<file path="config.mk">
export PLATFORM = ihp-sg13g2
export DESIGN_NAME = lc_dco_cal_flat
export DESIGN_NICKNAME = d
export VERILOG_FILES = /design/src/rtl/lc_dco_cal_pkg.sv /design/src/rtl/lc_dco_cal_if.sv /design/src/rtl/lc_dco_edge_cnt.sv /design/src/rtl/lc_dco_cal.sv /design/src/flat_wrapper.sv
export SDC_FILE = /design/constraint.sdc
export NUM_CORES = 1
export LEC_CHECK = 0
export ABC_AREA = 1
export BUFFER_PORTS_ARGS = -buffer_cell sg13g2_buf_1
export CORE_AREA = 17 17 163 224
export DETAILED_ROUTE_END_ITERATION = 6
export DIE_AREA = 0 0 180 241
export SLEW_MARGIN = 20
export SYNTH_ARGS = -nofsm -noshare
export SYNTH_HDL_FRONTEND = slang
export SYNTH_SLANG_ARGS = --single-unit
</file>
<file path="constraint.sdc">
create_clock -name clk -period 5.3 [get_ports clk]
set_input_delay 1.59 -clock clk [delete_from_list [all_inputs] [get_ports clk]]
set_output_delay 1.59 -clock clk [all_outputs]
set_load 0.02 [all_outputs]
</file>
<file path="src/rtl/lc_dco_cal_pkg.sv">
// Shared types and default sizing for the LC DCO frequency-calibration controller.
package lc_dco_cal_pkg;

    typedef enum logic [2:0] {
        ST_IDLE    = 3'd0,
        ST_SETTLE  = 3'd1,
        ST_MEASURE = 3'd2,
        ST_DECIDE  = 3'd3,
        ST_DONE    = 3'd4
    } state_e;

    localparam int DEF_SW_WIDTH   = 8;
    localparam int DEF_WIN_WIDTH  = 16;
    localparam int DEF_CNT_WIDTH  = 16;
    localparam int DEF_SETTLE_CYC = 8;
    localparam int DEF_TOL        = 2;

endpackage

</file>
<file path="src/rtl/lc_dco_cal_if.sv">
// Control/status bundle between a calibration requester and lc_dco_cal.
interface lc_dco_cal_if
    import lc_dco_cal_pkg::*;
#(
    parameter int SW_WIDTH  = DEF_SW_WIDTH,
    parameter int WIN_WIDTH = DEF_WIN_WIDTH,
    parameter int CNT_WIDTH = DEF_CNT_WIDTH
) ();

    logic                 start;
    logic [CNT_WIDTH-1:0] target_cnt;
    logic [WIN_WIDTH-1:0] win_len;
    logic [SW_WIDTH-1:0]  sw;
    logic                 busy;
    logic                 done;
    logic                 locked;
    logic [CNT_WIDTH-1:0] meas_cnt;

    // start is a one-cycle request taken only while idle (target_cnt/win_len sampled with it);
    // busy covers the run, done is a one-cycle completion pulse, results hold until next start.
    modport master (
        output start, target_cnt, win_len,
        input  sw, busy, done, locked, meas_cnt
    );

    modport slave (
        input  start, target_cnt, win_len,
        output sw, busy, done, locked, meas_cnt
    );

endinterface

</file>
<file path="src/rtl/lc_dco_edge_cnt.sv">
// Synchronises the divided DCO clock into clk and counts its rising edges, saturating at all-ones.
module lc_dco_edge_cnt #(
    parameter int CNT_WIDTH = 16
) (
    input  logic                 clk,
    input  logic                 rst,
    input  logic                 i_async,
    input  logic                 i_clr,
    input  logic                 i_en,
    output logic [CNT_WIDTH-1:0] o_count
);

    logic                 r_sync1;
    logic                 r_sync2;
    logic                 r_dly;
    logic [CNT_WIDTH-1:0] r_count;
    logic                 w_edge;

    assign w_edge  = r_sync2 & ~r_dly;
    assign o_count = r_count;

    always_ff @(posedge clk) begin
        if (rst) begin
            r_sync1 <= 1'b0;
            r_sync2 <= 1'b0;
            r_dly   <= 1'b0;
            r_count <= '0;
        end else begin
            r_sync1 <= i_async;
            r_sync2 <= r_sync1;
            r_dly   <= r_sync2;
            if (i_clr) begin
                r_count <= '0;
            end else if (i_en && w_edge && (r_count != '1)) begin
                r_count <= r_count + CNT_WIDTH'(1);
            end
        end
    end

endmodule

</file>
<file path="src/rtl/lc_dco_cal.sv">
// Successive-approximation search of the DCO switch code so the edge count per window meets target.
module lc_dco_cal
    import lc_dco_cal_pkg::*;
#(
    parameter int SW_WIDTH   = DEF_SW_WIDTH,
    parameter int WIN_WIDTH  = DEF_WIN_WIDTH,
    parameter int CNT_WIDTH  = DEF_CNT_WIDTH,
    parameter int SETTLE_CYC = DEF_SETTLE_CYC,
    parameter int TOL        = DEF_TOL
) (
    input  logic         clk,
    input  logic         rst,
    input  logic         dco_div_in,
    lc_dco_cal_if.slave  bus,
    output state_e       dbg_state
);

    localparam int IDX_W = (SW_WIDTH > 1) ? $clog2(SW_WIDTH) : 1;
    localparam logic [WIN_WIDTH-1:0] SETTLE_LAST = WIN_WIDTH'(SETTLE_CYC - 1);
    localparam logic [SW_WIDTH-1:0]  SW_MSB      = SW_WIDTH'(1) << (SW_WIDTH - 1);

    state_e               r_state,  w_state_n;
    logic [WIN_WIDTH-1:0] r_cyc,    w_cyc_n;
    logic [IDX_W-1:0]     r_bit_idx, w_bit_idx_n;
    logic                 r_final,  w_final_n;
    logic [SW_WIDTH-1:0]  r_sw,     w_sw_n;
    logic [CNT_WIDTH-1:0] r_target, w_target_n;
    logic [WIN_WIDTH-1:0] r_win,    w_win_n;
    logic [CNT_WIDTH-1:0] r_meas,   w_meas_n;
    logic                 r_locked, w_locked_n;

    logic                 w_cnt_clr;
    logic                 w_cnt_en;
    logic                 w_done;
    logic [CNT_WIDTH-1:0] w_count;
    logic [WIN_WIDTH-1:0] w_win_last;
    logic [IDX_W-1:0]     w_idx_dn;
    logic                 w_fast;
    logic [CNT_WIDTH:0]   w_diff;

    lc_dco_edge_cnt #(.CNT_WIDTH(CNT_WIDTH)) u_edge_cnt (
        .clk     (clk),
        .rst     (rst),
        .i_async (dco_div_in),
        .i_clr   (w_cnt_clr),
        .i_en    (w_cnt_en),
        .o_count (w_count)
    );

    // A zero-length window is run as a single cycle.
    assign w_win_last = (r_win == '0) ? '0 : (r_win - WIN_WIDTH'(1));
    assign w_idx_dn   = r_bit_idx - IDX_W'(1);
    assign w_fast     = (w_count > r_target);
    assign w_diff     = (w_count >= r_target) ? ({1'b0, w_count} - {1'b0, r_target})
                                              : ({1'b0, r_target} - {1'b0, w_count});

    always_ff @(posedge clk) begin
        if (rst) begin
            r_state   <= ST_IDLE;
            r_cyc     <= '0;
            r_bit_idx <= '0;
            r_final   <= 1'b0;
            r_sw      <= '0;
            r_target  <= '0;
            r_win     <= '0;
            r_meas    <= '0;
            r_locked  <= 1'b0;
        end else begin
            r_state   <= w_state_n;
            r_cyc     <= w_cyc_n;
            r_bit_idx <= w_bit_idx_n;
            r_final   <= w_final_n;
            r_sw      <= w_sw_n;
            r_target  <= w_target_n;
            r_win     <= w_win_n;
            r_meas    <= w_meas_n;
            r_locked  <= w_locked_n;
        end
    end

    always_comb begin
        w_state_n   = r_state;
        w_cyc_n     = r_cyc;
        w_bit_idx_n = r_bit_idx;
        w_final_n   = r_final;
        w_sw_n      = r_sw;
        w_target_n  = r_target;
        w_win_n     = r_win;
        w_meas_n    = r_meas;
        w_locked_n  = r_locked;
        w_cnt_clr   = 1'b0;
        w_cnt_en    = 1'b0;
        w_done      = 1'b0;
        case (r_state)
            ST_IDLE: begin
                if (bus.start) begin
                    w_target_n  = bus.target_cnt;
                    w_win_n     = bus.win_len;
                    w_sw_n      = SW_MSB;
                    w_bit_idx_n = IDX_W'(SW_WIDTH - 1);
                    w_final_n   = 1'b0;
                    w_locked_n  = 1'b0;
                    w_cyc_n     = '0;
                    w_state_n   = ST_SETTLE;
                end
            end
            ST_SETTLE: begin
                if (r_cyc == SETTLE_LAST) begin
                    w_cyc_n   = '0;
                    w_cnt_clr = 1'b1;
                    w_state_n = ST_MEASURE;
                end else begin
                    w_cyc_n = r_cyc + WIN_WIDTH'(1);
                end
            end
            ST_MEASURE: begin
                w_cnt_en = 1'b1;
                if (r_cyc == w_win_last) begin
                    w_cyc_n   = '0;
                    w_state_n = ST_DECIDE;
                end else begin
                    w_cyc_n = r_cyc + WIN_WIDTH'(1);
                end
            end
            ST_DECIDE: begin
                // The counter has absorbed the last window cycle by now, so it is the full count.
                w_meas_n = w_count;
                if (!r_final) begin
                    if (!w_fast) begin
                        w_sw_n[r_bit_idx] = 1'b0;
                    end
                    if (r_bit_idx != '0) begin
                        w_bit_idx_n      = w_idx_dn;
                        w_sw_n[w_idx_dn] = 1'b1;
                    end else begin
                        w_final_n = 1'b1;
                    end
                    w_state_n = ST_SETTLE;
                end else begin
                    w_locked_n = (w_diff <= (CNT_WIDTH + 1)'(TOL));
                    w_state_n  = ST_DONE;
                end
            end
            ST_DONE: begin
                w_done    = 1'b1;
                w_state_n = ST_IDLE;
            end
            default: begin
                w_state_n = ST_IDLE;
            end
        endcase
    end

    assign bus.sw       = r_sw;
    assign bus.busy     = (r_state == ST_SETTLE) || (r_state == ST_MEASURE) || (r_state == ST_DECIDE);
    assign bus.done     = w_done;
    assign bus.locked   = r_locked;
    assign bus.meas_cnt = r_meas;
    assign dbg_state    = r_state;

endmodule

</file>
<file path="src/flat_wrapper.sv">
// flat-port wrapper written by rule: the top's interface ports become plain ports
module lc_dco_cal_flat import lc_dco_cal_pkg::*;
#(
    parameter int SW_WIDTH   = DEF_SW_WIDTH,
    parameter int WIN_WIDTH  = DEF_WIN_WIDTH,
    parameter int CNT_WIDTH  = DEF_CNT_WIDTH,
    parameter int SETTLE_CYC = DEF_SETTLE_CYC,
    parameter int TOL        = DEF_TOL
)
  (clk, rst, dco_div_in, dbg_state, bus_start, bus_target_cnt, bus_win_len, bus_sw, bus_busy, bus_done, bus_locked, bus_meas_cnt);
  lc_dco_cal_if #(.SW_WIDTH(SW_WIDTH), .WIN_WIDTH(WIN_WIDTH), .CNT_WIDTH(CNT_WIDTH)) bus_i ();
  input  logic clk;
  input  logic rst;
  input  logic dco_div_in;
  output state_e dbg_state;
  input wire logic [$bits(bus_i.start)-1:0] bus_start;
  input wire logic [$bits(bus_i.target_cnt)-1:0] bus_target_cnt;
  input wire logic [$bits(bus_i.win_len)-1:0] bus_win_len;
  output wire logic [$bits(bus_i.sw)-1:0] bus_sw;
  output wire logic [$bits(bus_i.busy)-1:0] bus_busy;
  output wire logic [$bits(bus_i.done)-1:0] bus_done;
  output wire logic [$bits(bus_i.locked)-1:0] bus_locked;
  output wire logic [$bits(bus_i.meas_cnt)-1:0] bus_meas_cnt;
  assign bus_i.start = bus_start;
  assign bus_i.target_cnt = bus_target_cnt;
  assign bus_i.win_len = bus_win_len;
  assign bus_sw = bus_i.sw;
  assign bus_busy = bus_i.busy;
  assign bus_done = bus_i.done;
  assign bus_locked = bus_i.locked;
  assign bus_meas_cnt = bus_i.meas_cnt;
  lc_dco_cal #(.SW_WIDTH(SW_WIDTH), .WIN_WIDTH(WIN_WIDTH), .CNT_WIDTH(CNT_WIDTH), .SETTLE_CYC(SETTLE_CYC), .TOL(TOL)) u_core (.clk(clk), .rst(rst), .dco_div_in(dco_div_in), .bus(bus_i), .dbg_state(dbg_state));
endmodule
</file>
[Word-level counts from Yosys, hierarchy flattened]
Index checks and enable logic that the tools add are counted.
Word-level totals
  output and inout bits: 30
  register bits after elaboration: 99
Operators by class
  $add $sub $neg: 6
  $lt $le $gt $ge: 7
  mux-type cells: 36
  reduce and logical (&&, ||, !) cells: 19
  bitwise gates (word level): 5
  eq/ne operators: 13
Operators with widths (number)
  16-bit 2-to-1 mux: 4
  8-bit 2-to-1 mux: 6
  16-bit case mux with 3 select lines: 1
  16-bit by 16-bit subtractor with 17-bit output: 2
  16-bit by 1-bit adder with 16-bit output, second input constant: 2
  3-bit 2-to-1 mux: 7
  17-bit by 2-bit less-or-equal comparator with 1-bit output, second input constant: 1
  17-bit 2-to-1 mux: 1
  16-bit == test: 1
  16-bit by 3-bit == test with 1-bit output, second input constant: 1
  16-bit greater-or-equal comparator: 1
  16-bit > comparator: 1
  16-bit logical NOT: 1
  16-bit != test, second input constant: 1
  8-bit case mux with 2 select lines: 1
  16-bit by 1-bit subtractor with 16-bit output, second input constant: 1
  3-bit case mux with 4 select lines: 1
  1-bit 2-to-1 mux: 10
  3-bit AND reduction: 3
  8-bit bitwise AND: 1
  3-bit by 4-bit less-than comparator with 1-bit output, second input constant: 2
  2-bit by 1-bit != test with 1-bit output, second input constant: 4
  8-bit inverter: 1
  8-bit bitwise OR: 1
  other kinds (19): 31

[Logic depth before layout (Yosys ltp)]
Gate-level depths: netlist of the first run.
  depth after elaboration: 13
  mapped depth: 24
  gate-level depth less buffers: 24

[By module]
A second synthesis of the first run with hierarchy kept.
Unflattened totals
  cell total of the unflattened synthesis: 950
  area total of the unflattened synthesis: 12169.0 µm²
By module, submodules not included
  lc_dco_cal: area an instance 10167.8 µm², times used 1, sequential area each 3919.1 µm², cells each 822
  lc_dco_edge_cnt: area an instance 2001.2 µm², times used 1, sequential area each 930.8 µm², cells each 128

[Worst setup path before layout of the first run]
OpenSTA, ideal clock, no wires.
  kind: input to register
  start: in bus_start
  end: reg u_core.r_cyc[15]
  arrival time: 2.567 ns
  buffers on the path: 2
  cell stages on the path: 10
  setup slack: 2.603 ns
  path through: nand3_1 -> buf_1 -> nand2_1 -> buf_1 -> nand3_1 -> nand2b_1 -> nor2_1 -> nand2_1 -> xnor2_1 -> nor3_1
Between the ends
  cells in the longest elaborated chain, start to end: 2
RTL lines
  from (decl): RTL line flat_wrapper.sv:16  | input wire logic [$bits(bus_i.start)-1:0] bus_start;
  2-bit != test (no line)
  2-bit AND reduction (no line)
  to (signal assigned): RTL line lc_dco_cal.sv:70  | r_cyc <= w_cyc_n;
  to (decl): RTL line lc_dco_cal.sv:23  | logic [WIN_WIDTH-1:0] r_cyc, w_cyc_n;
Every way passes these cells.
A chain may end at the register's enable or synchronous reset.

[Worst setup path after layout of the first run]
  start: reg u_core.r_win[0]
  end: reg u_core.r_cyc[15]
Between the ends
  cells in the longest elaborated chain, start to end: 5
  elaborated cells between the ends (all ways): 6
RTL lines
  from (decl): RTL line lc_dco_cal.sv:28  | logic [WIN_WIDTH-1:0] r_win, w_win_n;
  from (signal assigned): RTL line lc_dco_cal.sv:75  | r_win <= w_win_n;
  16-bit by 1-bit subtractor with 16-bit output or 16-bit logical NOT (tied branches): RTL line lc_dco_cal.sv:51  | assign w_win_last = (r_win == '0) ? '0 : (r_win - WIN_WIDTH'(1));
  16-bit 2-to-1 mux *: RTL line lc_dco_cal.sv:51
  16-bit == test *: RTL line lc_dco_cal.sv:118  | if (r_cyc == w_win_last) begin
  16-bit 2-to-1 mux *: RTL line lc_dco_cal.sv:118
  16-bit case mux with 3 select lines *: RTL line lc_dco_cal.sv:94  | case (r_state)
Every way passes the cells marked *; elsewhere a longest branch is shown, timed or not.

==> results of run 1 <==
==> state kept, by name (all words and copies together), names as in the netlist <==
name / flops
u_core.u_edge_cnt.r_sync2: 1
u_core.u_edge_cnt.r_dly: 1
u_core.u_edge_cnt.o_count: 16
u_core.r_target: 16
u_core.u_edge_cnt.r_sync1: 1
u_core.r_final: 1
u_core.bus.meas_cnt: 16
u_core.bus.locked: 1
u_core.r_win: 16
u_core.r_bit_idx: 3
u_core.r_cyc: 16
u_core.bus.sw: 8
u_core.dbg_state: 3
==> per-layer routing <==
layer | GRT usage (%) | wire length, um | vias to the layer above
Metal3 | 9.48 | 8310 | 140
Metal4 | 0 | 859 | 0
Metal2 | 21.2 | 14100 | 2660
Metal1 | - | - | 3337
Metal5 | 0 | 0 | -
==> stage by stage <==
step / util [%] / worst slack [ps] / cells
2_1_floorplan: - / 2600 / 1020
3_3_place_gp: 43.4 / 2390 / 1090
3_5_place_dp: 43.4 / 2340 / 1090
4_1_cts: 46.1 / 2520 / 1120
5_1_grt: 46.1 / 2280 / 1120
6_report: 46.1 / 2560 / 1120
==> critical path, cell delays in order, from the launching register on <==
cell	delay, ps
dfrbpq_1	190
nor2_2	100
nand3_1	170
nor4_2	220
nand3_1	270
nor3_2	140
nand2_2	130
buf_1	160
nand2_1	70
xnor2_1	90
nand2_1	60
nor3_1	90
nand2_1	80
nor2_1	120
nand2_2	80
nand2_2	60
and3_1	250
buf_1	260
nor3_1	70
==> worst max-delay path by stage <==
stage,from,end
CTS,u_core.r_win[0],u_core.r_cyc[8]
floorplan,bus_start,u_core.r_cyc[15]
finish,u_core.r_win[0],u_core.r_cyc[15]
global route,u_core.r_win[0],u_core.r_cyc[8]
global placement,bus_start,u_core.r_cyc[15]
detailed placement,bus_start,u_core.r_cyc[15]
==> synthesized netlist by cell type (all sizes together) <==
| cell | instances | share of area (%) |
|---|---|---|
| a22oi | 4 | 0.37 |
| o21ai | 81 | 6.3 |
| and3 | 3 | 0.32 |
| or2 | 1 | 0.077 |
| nor4 | 7 | 0.74 |
| xor2 | 2 | 0.25 |
| nand4 | 5 | 0.46 |
| nand2 | 181 | 11 |
| xnor2 | 33 | 4.1 |
| nor2 | 117 | 7.5 |
| nand2b | 16 | 1.3 |
| nor2b | 13 | 1.0 |
| a21oi | 94 | 7.3 |
| nand3b | 7 | 0.76 |
| inv | 129 | 6.0 |
| dfrbpq | 99 | 41 |
| nand3 | 46 | 3.6 |
| a21o | 4 | 0.43 |
| and2 | 5 | 0.39 |
| nor3 | 39 | 3.5 |
| a221oi | 1 | 0.12 |
| tiehi | 1 | 0.062 |
| mux2 | 1 | 0.15 |
| buf | 33 | 2.7 |
==> cell families after synthesis <==
family	count (synthesis)
multiplexers	1
buffers and inverters	162
AO/OA/AOI/OAI	184
AND/OR/NAND/NOR	440
flip-flops	99
XOR/XNOR	35
other	1
==> power by group through the flow <==
stage               registers (mW)  logic (mW)  clock network [mW]
global placement              1.22       0.872                   0
detailed placement            1.22       0.876                   0
floorplan                     1.22       0.712                   0
finish                        1.21       0.882               0.690
CTS                           1.21       0.882               0.705
global route                  1.22       0.994               0.731
==> final cells by class <==
cell class	count	area (um^2)	share of cell area (%)
inverters	129	702	5.13
tie cells	99	719	5.25
flip-flops and latches	99	4850	35.4
multi-input cells	660	5860	42.8
clock inverters	13	70.8	0.517
clock buffers	17	749	5.47
repair buffers	103	748	5.46
==> key figures, run 1 <==
STA
  – Max-slew violations: 0
  – Crit path time final: 2740 ps
  – Layout Skew: 9.31 ps
  – Final Hold Violating Endpoints: 0
  – Max-fanout violation count: 1
  – Hold Worst Slack: 262 ps
  – Slew @ Worst Pin: 403 ps
  – Setup TNS: 0 ps
  – Slew margin rel.: 83.9%
  – RSZ-0062 raised after global routing: no
  – Period utilization: 51.7%
  – Max Freq: 365 MHz
  – Final Setup Violations: 0

Clocking
  – Cts hold-fix bufs: 0
  – # resized after CTS: 0
  – TritonCTS clock tree: done
  – Clk slew on worst S/H paths: 30 ps
  – CTS H-tree depth: 4
  – Clk sinks: 99
  – Setup Fix Bufs, Post-CTS: 0
  – Root Buffer: buf_8
  – Num CTS Buffers: 17
  – Worst-Skew Late Latency: 300 ps
  – Clock Path Buffers: 2

Global route
  – Initial antenna violation count: 0
  – Total grt overflow: 0
  – Vias in the first global route: 5876
  – Global Route Usage Sum: 7.30%
  – Maximum number of pins on one net before global-route repair: 17
  – First-pass GRT wire length: 36.6 mm

Routing
  – DR DRC count: 0
  – Iter 0 DRT Violations: 329
  – Routed Wire Length: 23.2 mm
  – Routed Antenna Nets: 0
  – Drt pass-1 iters: 4
  – Vias: 6137
  – Via density: 5.48
  – Detailed-route wire length per cell: 20.7 um

Finish
  – Final Cell Area: 0.0137 mm^2
  – Most frequent cells in the layout: nand2_1 (175), inv_1 (142), nor2_1 (109), buf_1 (103)
  – Fraction of layout cells with a size suffix above 1: 3.66%
  – Area grow syn2layout: 16.8%
  – Leading cell type in the layout, fill and taps excluded: nand2_1
  – Fin nets: 1145
  – Number of fill cells in the layout: 1878
  – Ant. Diodes: 0

Critical path
  – Data arrival, critical path: 2910 ps
  – CP endpoint kind: flip-flop
  – Worst r2r src: u_core.r_win[0]
  – CP max FO: 8
  – Element type at the critical path start: flip-flop
  – R2R setup slack: 2560 ps
  – Critical Setup Path Class: reg2reg
  – FF-to-FF End: u_core.r_cyc[15]
  – R2R cell count: 18
  – CP required: 5470 ps

Logic synthesis
  – Synth warnings: 1
  – Synthesized flop and latch total: 99
  – Synth Instances: 922
  – Post-synthesis compound-gate area fraction: 14.5%
  – Mux contribution to synthesized area: 0.155%
  – Simple-gate area share of the yosys netlist: 31.0%
  – Post-synthesis xor/xnor area fraction: 4.33%
  – Seq/Total Area, Yosys: 41.4%
  – Distinct cell type count after synthesis: 33
  – Mapped cell area: 0.0117 mm^2
  – Largest family of logic cells by synthesized area: simple AND/OR/NAND/NOR gates
  – Syn avg cell area: 12.7 um^2

Pwr
  – Sequential share of power: 43.4%
  – Worst vdd ir: 3400 uV
  – Power share of the combinational group: 31.7%
  – Clock share of power: 24.8%
  – Total power: 2.78 mW
  – Internal: 1.93 mW
  – Switch share: 30.5%
  – LEAKAGE: 1040 nW
  – Psw: 0.847 mW
  – PwrDens: 203 mW/mm^2

Floorplan
  – Die Width: 180 um
  – Die footprint: 0.0434 mm^2
  – Die Ht: 241 um
  – Initial core utilization: 39.5%
  – I/O Pins: 66
  – Row cnt: 54
  – Core area: 0.0297 mm^2
  – Tap Cells: 0

Placement
  – Post-DP HPWL: 19.4 mm
  – Port Buf Inserts: 65
  – Cell area after placement: 0.0129 mm^2
  – Routability cong.: 0.499

Min path
  – Hold EP: u_core.u_edge_cnt.r_sync2
  – Cell count of the worst hold path: 1
  – Hold/Removal Path Class: reg2reg
  – Hold path start: u_core.u_edge_cnt.r_sync1

Status
  – Status: finished with violations
  – Violated checks: fanout limit

Run
  – Max cap viols: 0
Note: power is estimated with default switching activity, not from simulation.
==> run 2: changes to the inputs <==
==> constraint.sdc (replaced) <==
create_clock -name clk -period 2.3 [get_ports clk]
set_input_delay 0.69 -clock clk [delete_from_list [all_inputs] [get_ports clk]]
set_output_delay 0.69 -clock clk [all_outputs]
set_load 0.02 [all_outputs]
==> run 2 against run 1 <==
Compared with the run above:
- the run still ends with fanout limit unresolved
- first-iteration DRC count is 1.5% higher
- core utilization is 0.75 points higher
- maximum frequency is 32% higher
- hold slack worse by 1.6 ps
- combinational power is 140% higher
- critical path depth is 4 higher
- non-clock buffer count is 13 higher
- via count is 2.4% higher
- global-route usage is 0.33 points higher
- highest routed layer unchanged
==> key figures, run 2 (synthesized netlist as in run 1, its figures left out) <==
Critical path
  – CP max FO: 6 (-2)
  – Critical Path Max Stage Delay: 180 ps (-90 ps)
  – Data arrival, critical path: 2250 ps (-660 ps)
  – Worst Path Buf+Inv: 4 (+2)
  – Cell chain of the critical path: inv_1 -> nand2_1 -> nand2_1 -> inv_1 -> nand2_2 -> nor2_1 -> nand3_1 -> nand2_1 -> nand2_1 -> nand2_1 -> nand2_2 -> nand2_2 -> buf_1 -> buf_1 -> nand2_1 -> a22oi_1 -> nand2_1 -> nand2_1 -> nand2_1 -> nor2_1 -> nand3_1 -> a21oi_1
  – CP dominant cell by count: nand2_1
  – CP endpoint kind: flip-flop
  – Worst path slowest cell: dfrbpq_1
  – Delay-heaviest family, CP: simple AND/OR/NAND/NOR gates
  – Critical Setup Path Class: reg2reg
  – CP required: 2470 ps (-3000 ps)
  – Element type at the critical path start: flip-flop

STA
  – Layout Skew: 18.1 ps (+8.81 ps)
  – Max Freq: 480 MHz (+32%)
  – Setup TNS: 0 ps (unchanged)
  – Final Setup Violations: 0 (unchanged)
  – RSZ-0062 raised after global routing: yes
  – Max-fanout violation count: 1 (unchanged)
  – Crit path time final: 2080 ps (-657 ps)
  – Period utilization: 90.6% (+39 points)
  – Hold Worst Slack: 260 ps (-1.57 ps)
  – Slew @ Worst Pin: 314 ps (-89.0 ps)
  – Max-slew violations: 0 (unchanged)
  – Final Hold Violating Endpoints: 0 (unchanged)
  – Slew margin rel.: 87.5% (+3.6 points)

Clocking
  – TritonCTS clock tree: done
  – CTS H-tree depth: 4 (unchanged)
  – Clock Path Buffers: 2 (unchanged)
  – Root Buffer: buf_8
  – Num CTS Buffers: 17 (unchanged)
  – Clk slew on worst S/H paths: 30 ps (about the same)
  – Clk sinks: 99 (unchanged)
  – Worst-Skew Late Latency: 310 ps (about the same)

Floorplan
  – Tap Cells: 0 (unchanged)
  – Die Width: 180 um (unchanged)
  – Core area: 0.0297 mm^2 (unchanged)
  – Die Ht: 241 um (unchanged)
  – I/O Pins: 66 (unchanged)
  – Die footprint: 0.0434 mm^2 (unchanged)
  – Initial core utilization: 39.5% (unchanged)
  – Row cnt: 54 (unchanged)

Global route
  – Maximum number of pins on one net before global-route repair: 17 (unchanged)
  – Vias in the first global route: 6077 (+3.4%)
  – First-pass GRT wire length: 38.2 mm (+4.3%)
  – Total grt overflow: 0 (unchanged)
  – Global Route Usage Sum: 7.62% (+0.33 points)
  – Initial antenna violation count: 0 (unchanged)

Pwr
  – PwrDens: 471 mW/mm^2 (+130%)
  – Internal: 4.52 mW (+130%)
  – LEAKAGE: 1020 nW (-1.8%)
  – Sequential share of power: 42.5% (-0.9 points)
  – Worst vdd ir: 7920 uV (+130%)
  – Switch share: 31.1% (+0.62 points)
  – Psw: 2.04 mW (+140%)
  – Power share of the combinational group: 32.9% (+1.2 points)
  – Clock share of power: 24.5% (-0.3 points)

Finish
  – Area grow syn2layout: 18.7%
  – Ant. Diodes: 0 (unchanged)
  – Leading cell type in the layout, fill and taps excluded: nand2_1
  – Fin nets: 1158 (+1.1%)
  – Most frequent cells in the layout: nand2_1 (167), inv_1 (137), nor2_1 (103), buf_1 (103), tiehi (99)
  – Fraction of layout cells with a size suffix above 1: 6.80% (+3.1 points)

Routing
  – Drt pass-1 iters: 7 (+3)
  – DR DRC count: 0 (unchanged)
  – Detailed-route wire length per cell: 21.3 um (+2.7%)
  – Via density: 5.55 (+1.3%)
  – Routed Wire Length: 24.1 mm (+3.9%)
  – Iter 0 DRT Violations: 334 (+1.5%)
  – Vias: 6286 (+2.4%)
  – Routed Antenna Nets: 0 (unchanged)

Status
  – Status: finished with violations
  – Violated checks: fanout limit

Placement
  – Post-DP HPWL: 19.9 mm (+2.7%)
  – Port Buf Inserts: 65 (unchanged)
  – Routability cong.: 0.502 (+0.46%)

Min path
  – Hold/Removal Path Class: reg2reg

Run
  – Max cap viols: 0 (unchanged)
-- run 2: cell types whose count changed in the layout (fill, tap and decap cells not counted), sizes merged --
cell and delta:
buf +13
-- run 2: worst paths after layout --
| kind | end | startpoint | slack (ps) | cells after the start |
|---|---|---|---|---|
| hold / removal | u_core.u_edge_cnt.r_sync2 | u_core.u_edge_cnt.r_sync1 | 260 | 1 |
| setup / recovery | u_core.bus.locked | u_core.r_target[8] | 220 | 22 |
| hold reg to reg | u_core.u_edge_cnt.r_sync2 | u_core.u_edge_cnt.r_sync1 | 260 | 1 |
| setup reg to reg | u_core.bus.locked | u_core.r_target[8] | 220 | 22 |
-- run 2: worst reg2reg max path, stage delays in order (launching register included) --
cell,delay [ps]
dfrbpq_1,180
inv_1,50
nand2_1,90
nand2_1,100
inv_1,70
nand2_2,70
nor2_1,100
nand3_1,100
nand2_1,70
nand2_1,50
nand2_1,60
nand2_2,60
nand2_2,90
buf_1,110
buf_1,130
nand2_1,100
a22oi_1,120
nand2_1,70
nand2_1,40
nand2_1,50
nor2_1,80
nand3_1,90
a21oi_1,70
-- run 2: through the flow --
stage,worst slack (ps),instance area [um^2],total power [mW],utilization [%],instances
floorplan,274,12400,4.45,-,1020
global route,-57.1,13900,6.95,46.9,1133
finish,217,13900,6.56,46.9,1133
global placement,51.0,13000,4.89,43.6,1099
detailed placement,-16.8,13000,4.90,43.6,1099
CTS,61.0,13800,6.53,46.4,1129
-- run 2: final cells by class --
cell class | instances | area, um^2
clock inverters | 13 | 70.8
flip-flops and latches | 99 | 4850
fillers | 1897 | 15800
multi-input cells | 660 | 5920
inverters | 129 | 711
repair buffers | 116 | 891
tie cells | 99 | 719
clock buffers | 17 | 749
-- run 2: what timing repair did --
action / CTS / global route
setup endpoints to repair: 1 / 26
pin swaps: 0 / 4
setup buffers: 0 / 4
resized for setup: 2 / 29
hold buffers: 0 / 0
-- run 2: metal layers --
metal	routed length (um)	vias up	part of all wire, %	GRT usage [%]
Metal1	-	3355	-	-
Metal2	14300	2770	59	22.3
Metal3	8750	161	36	9.71
Metal4	1120	0	4.7	0.135
Metal5	0	-	0	0
-- run 2: power groups by stage --
stage          Sequential, mW  Combinational (mW)  Clock, mW
2_1_floorplan            2.81                1.64          0
3_3_place_gp             2.81                2.08          0
3_5_place_dp             2.81                2.09          0
4_1_cts                  2.79                2.10       1.64
5_1_grt                  2.81                2.43       1.71
6_report                 2.79                2.16       1.61
==> run 3: changes to the inputs <==
==> constraint.sdc (replaced) <==
create_clock -name clk -period 1.8 [get_ports clk]
set_input_delay 0.54 -clock clk [delete_from_list [all_inputs] [get_ports clk]]
set_output_delay 0.54 -clock clk [all_outputs]
set_load 0.02 [all_outputs]
==> run 3 against run 2 <==
Compared with the run above:
- global-route usage up 0.67 points
- count of clock-buffer cells in the layout is 2 higher
- combinational power grew 55%
- clock power up 29%
- the flow finishes with violations (fanout limit, setup timing)
- worst setup slack lost 490 ps
- critical path depth decreased by 3
- critical path type unchanged
- clock skew decreased by 1.4 ps
==> key figures, run 3 (synthesized netlist as in run 1, its figures left out) <==
Finish
  – Non-filler cells, final: 1349 (+19%)
  – Fin nets: 1372 (+18%)
  – Ant. Diodes: 0 (unchanged)
  – Fraction of layout cells with a size suffix above 1: 13.0% (+6.3 points)
  – Area grow syn2layout: 36.7%
  – Leading cell type in the layout, fill and taps excluded: buf_1
  – Most frequent cells in the layout: buf_1 (303), nand2_1 (151), inv_1 (129), tiehi (99), dfrbpq_1 (90)

Routing
  – Via density: 5.14 (-7.3%)
  – Detailed-route wire length per cell: 19.5 um (-8.6%)
  – Iter 0 DRT Violations: 415 (+24%)
  – Vias: 6940 (+10%)
  – Routed Wire Length: 26.3 mm (+8.8%)
  – DR DRC count: 0 (unchanged)
  – Drt pass-1 iters: 5 (-2)
  – Routed Antenna Nets: 0 (unchanged)

Floorplan
  – Tap Cells: 0 (unchanged)
  – Initial core utilization: 39.5% (unchanged)
  – Die footprint: 0.0434 mm^2 (unchanged)
  – I/O Pins: 66 (unchanged)
  – Row cnt: 54 (unchanged)
  – Die Width: 180 um (unchanged)
  – Die Ht: 241 um (unchanged)
  – Core area: 0.0297 mm^2 (unchanged)

Clocking
  – Num CTS Buffers: 17 (unchanged)
  – CTS H-tree depth: 4 (unchanged)
  – Cts hold-fix bufs: 0 (unchanged)
  – Clk sinks: 99 (unchanged)
  – Worst-Skew Late Latency: 310 ps (about the same)
  – TritonCTS clock tree: done
  – Clock Path Buffers: 2 (unchanged)
  – Clk slew on worst S/H paths: 30 ps (about the same)
  – Root Buffer: buf_8

STA
  – Slew @ Worst Pin: 447 ps (+133 ps)
  – Layout Skew: 16.7 ps (-1.44 ps)
  – Crit path time final: 2080 ps (-6.68 ps)
  – Slew margin rel.: 82.2% (-5.3 points)
  – Final Hold Violating Endpoints: 0 (unchanged)
  – Final setup margin: -277 ps (-493 ps)
  – Hold Worst Slack: 262 ps (+2.28 ps)
  – RSZ-0062 raised after global routing: yes
  – Max-fanout violation count: 1 (unchanged)
  – Max-slew violations: 0 (unchanged)
  – Period utilization: 115% (+25 points)
  – Final Setup Violations: 34 (+34)
  – Max Freq: 482 MHz (+0.32%)

Run
  – Max cap viols: 0 (unchanged)

Pwr
  – LEAKAGE: 923 nW (-9.8%)
  – Total power: 8.96 mW (+37%)
  – Worst vdd ir: 12400 uV (+57%)
  – PwrDens: 559 mW/mm^2 (+19%)

Critical path
  – Delay-heaviest family, CP: simple AND/OR/NAND/NOR gates
  – CP dominant cell by count: nor2_2
  – Element type at the critical path start: flip-flop
  – CP max FO: 8 (+2)
  – Worst path slowest cell: dfrbpq_2
  – Critical Setup Path Class: reg2reg
  – Worst Path Buf+Inv: 2 (-2)
  – CP endpoint kind: flip-flop
  – Critical Path Max Stage Delay: 190 ps (about the same)
  – Data arrival, critical path: 2240 ps (about the same)
  – Cell chain of the critical path: nor2_2 -> nand3_1 -> nor4_2 -> nand3_1 -> buf_1 -> nor2_2 -> nand2_2 -> nor2_2 -> xnor2_1 -> nand2_1 -> xnor2_1 -> nor2_2 -> nand2_2 -> nor2_2 -> nand2_2 -> nand2_2 -> and3_2 -> buf_8 -> nor3_1
  – CP required: 1970 ps (-500 ps)

Placement
  – Routability cong.: 0.505 (+0.72%)
  – Placed insts: 1288 (+17%)
  – Port Buf Inserts: 65 (unchanged)
  – Post-DP HPWL: 21.1 mm (+6.3%)

Status
  – Violated checks: fanout limit, setup timing
  – Status: finished with violations

Global route
  – Global Route Usage Sum: 8.29% (+0.67 points)
  – Vias in the first global route: 6722 (+11%)
  – Total grt overflow: 0 (unchanged)
  – Maximum number of pins on one net before global-route repair: 17 (unchanged)
  – First-pass GRT wire length: 41.9 mm (+9.8%)
  – Initial antenna violation count: 0 (unchanged)

Min path
  – Hold/Removal Path Class: reg2reg
[run 3: changes by cell type in the layout (fill, tap and decap cells not counted), sizes merged]
cell,before,now
buf,133,349
[run 3: report_power, final]
group	switching, mW	internal [mW]
registers	0.124	3.42
logic	1.95	1.40
clock network	0.705	1.36
[run 3: final cells by class]
class                      count  area [um^2]
clock inverter                13         70.8
inverter                     129          726
tie                           99          719
timing repair buffer         330         2660
sequential                    99         4870
clock buffer                  19          764
multi-input combinational    660         6230
fill                        1785        13700
[run 3: stage by stage]
stage / utilization [%] / area (um^2) / worst slack, ps / setup TNS [ps]
floorplan: - / 12500 / -223 / -3080
global placement: 48.7 / 14500 / -194 / -3480
detailed placement: 48.7 / 14500 / -275 / -5750
CTS: 52.8 / 15700 / -259 / -4300
global route: 54.0 / 16000 / -466 / -12460
finish: 54.0 / 16000 / -277 / -5970
[run 3: what timing repair did]
item | 4_1_cts | 5_1_grt
pin swaps | 13 | 37
gates resized for setup | 52 | 67
setup endpoints to repair | 41 | 41
endpoints found under the hold margin | 0 | 0
setup buffers | 21 | 8
[run 3: path summary, 6_finish.rpt]
check	slack [ps]	end	from	cells after the start
worst max-delay path	-280	u_core.r_cyc[5]	u_core.r_win[0]	19
worst min-delay path	260	u_core.u_edge_cnt.r_sync2	u_core.u_edge_cnt.r_sync1	1
worst max register to register	-280	u_core.r_cyc[5]	u_core.r_win[0]	19
worst min register to register	260	u_core.u_edge_cnt.r_sync2	u_core.u_edge_cnt.r_sync1	1
[run 3: layer usage]
layer   part of all wire (%)  global-route usage, %  wire length, um
Metal4                   5.6                  0.250             1470
Metal2                    59                   24.0            15500
Metal3                    35                   10.7             9300
Metal5                     0                      0                0
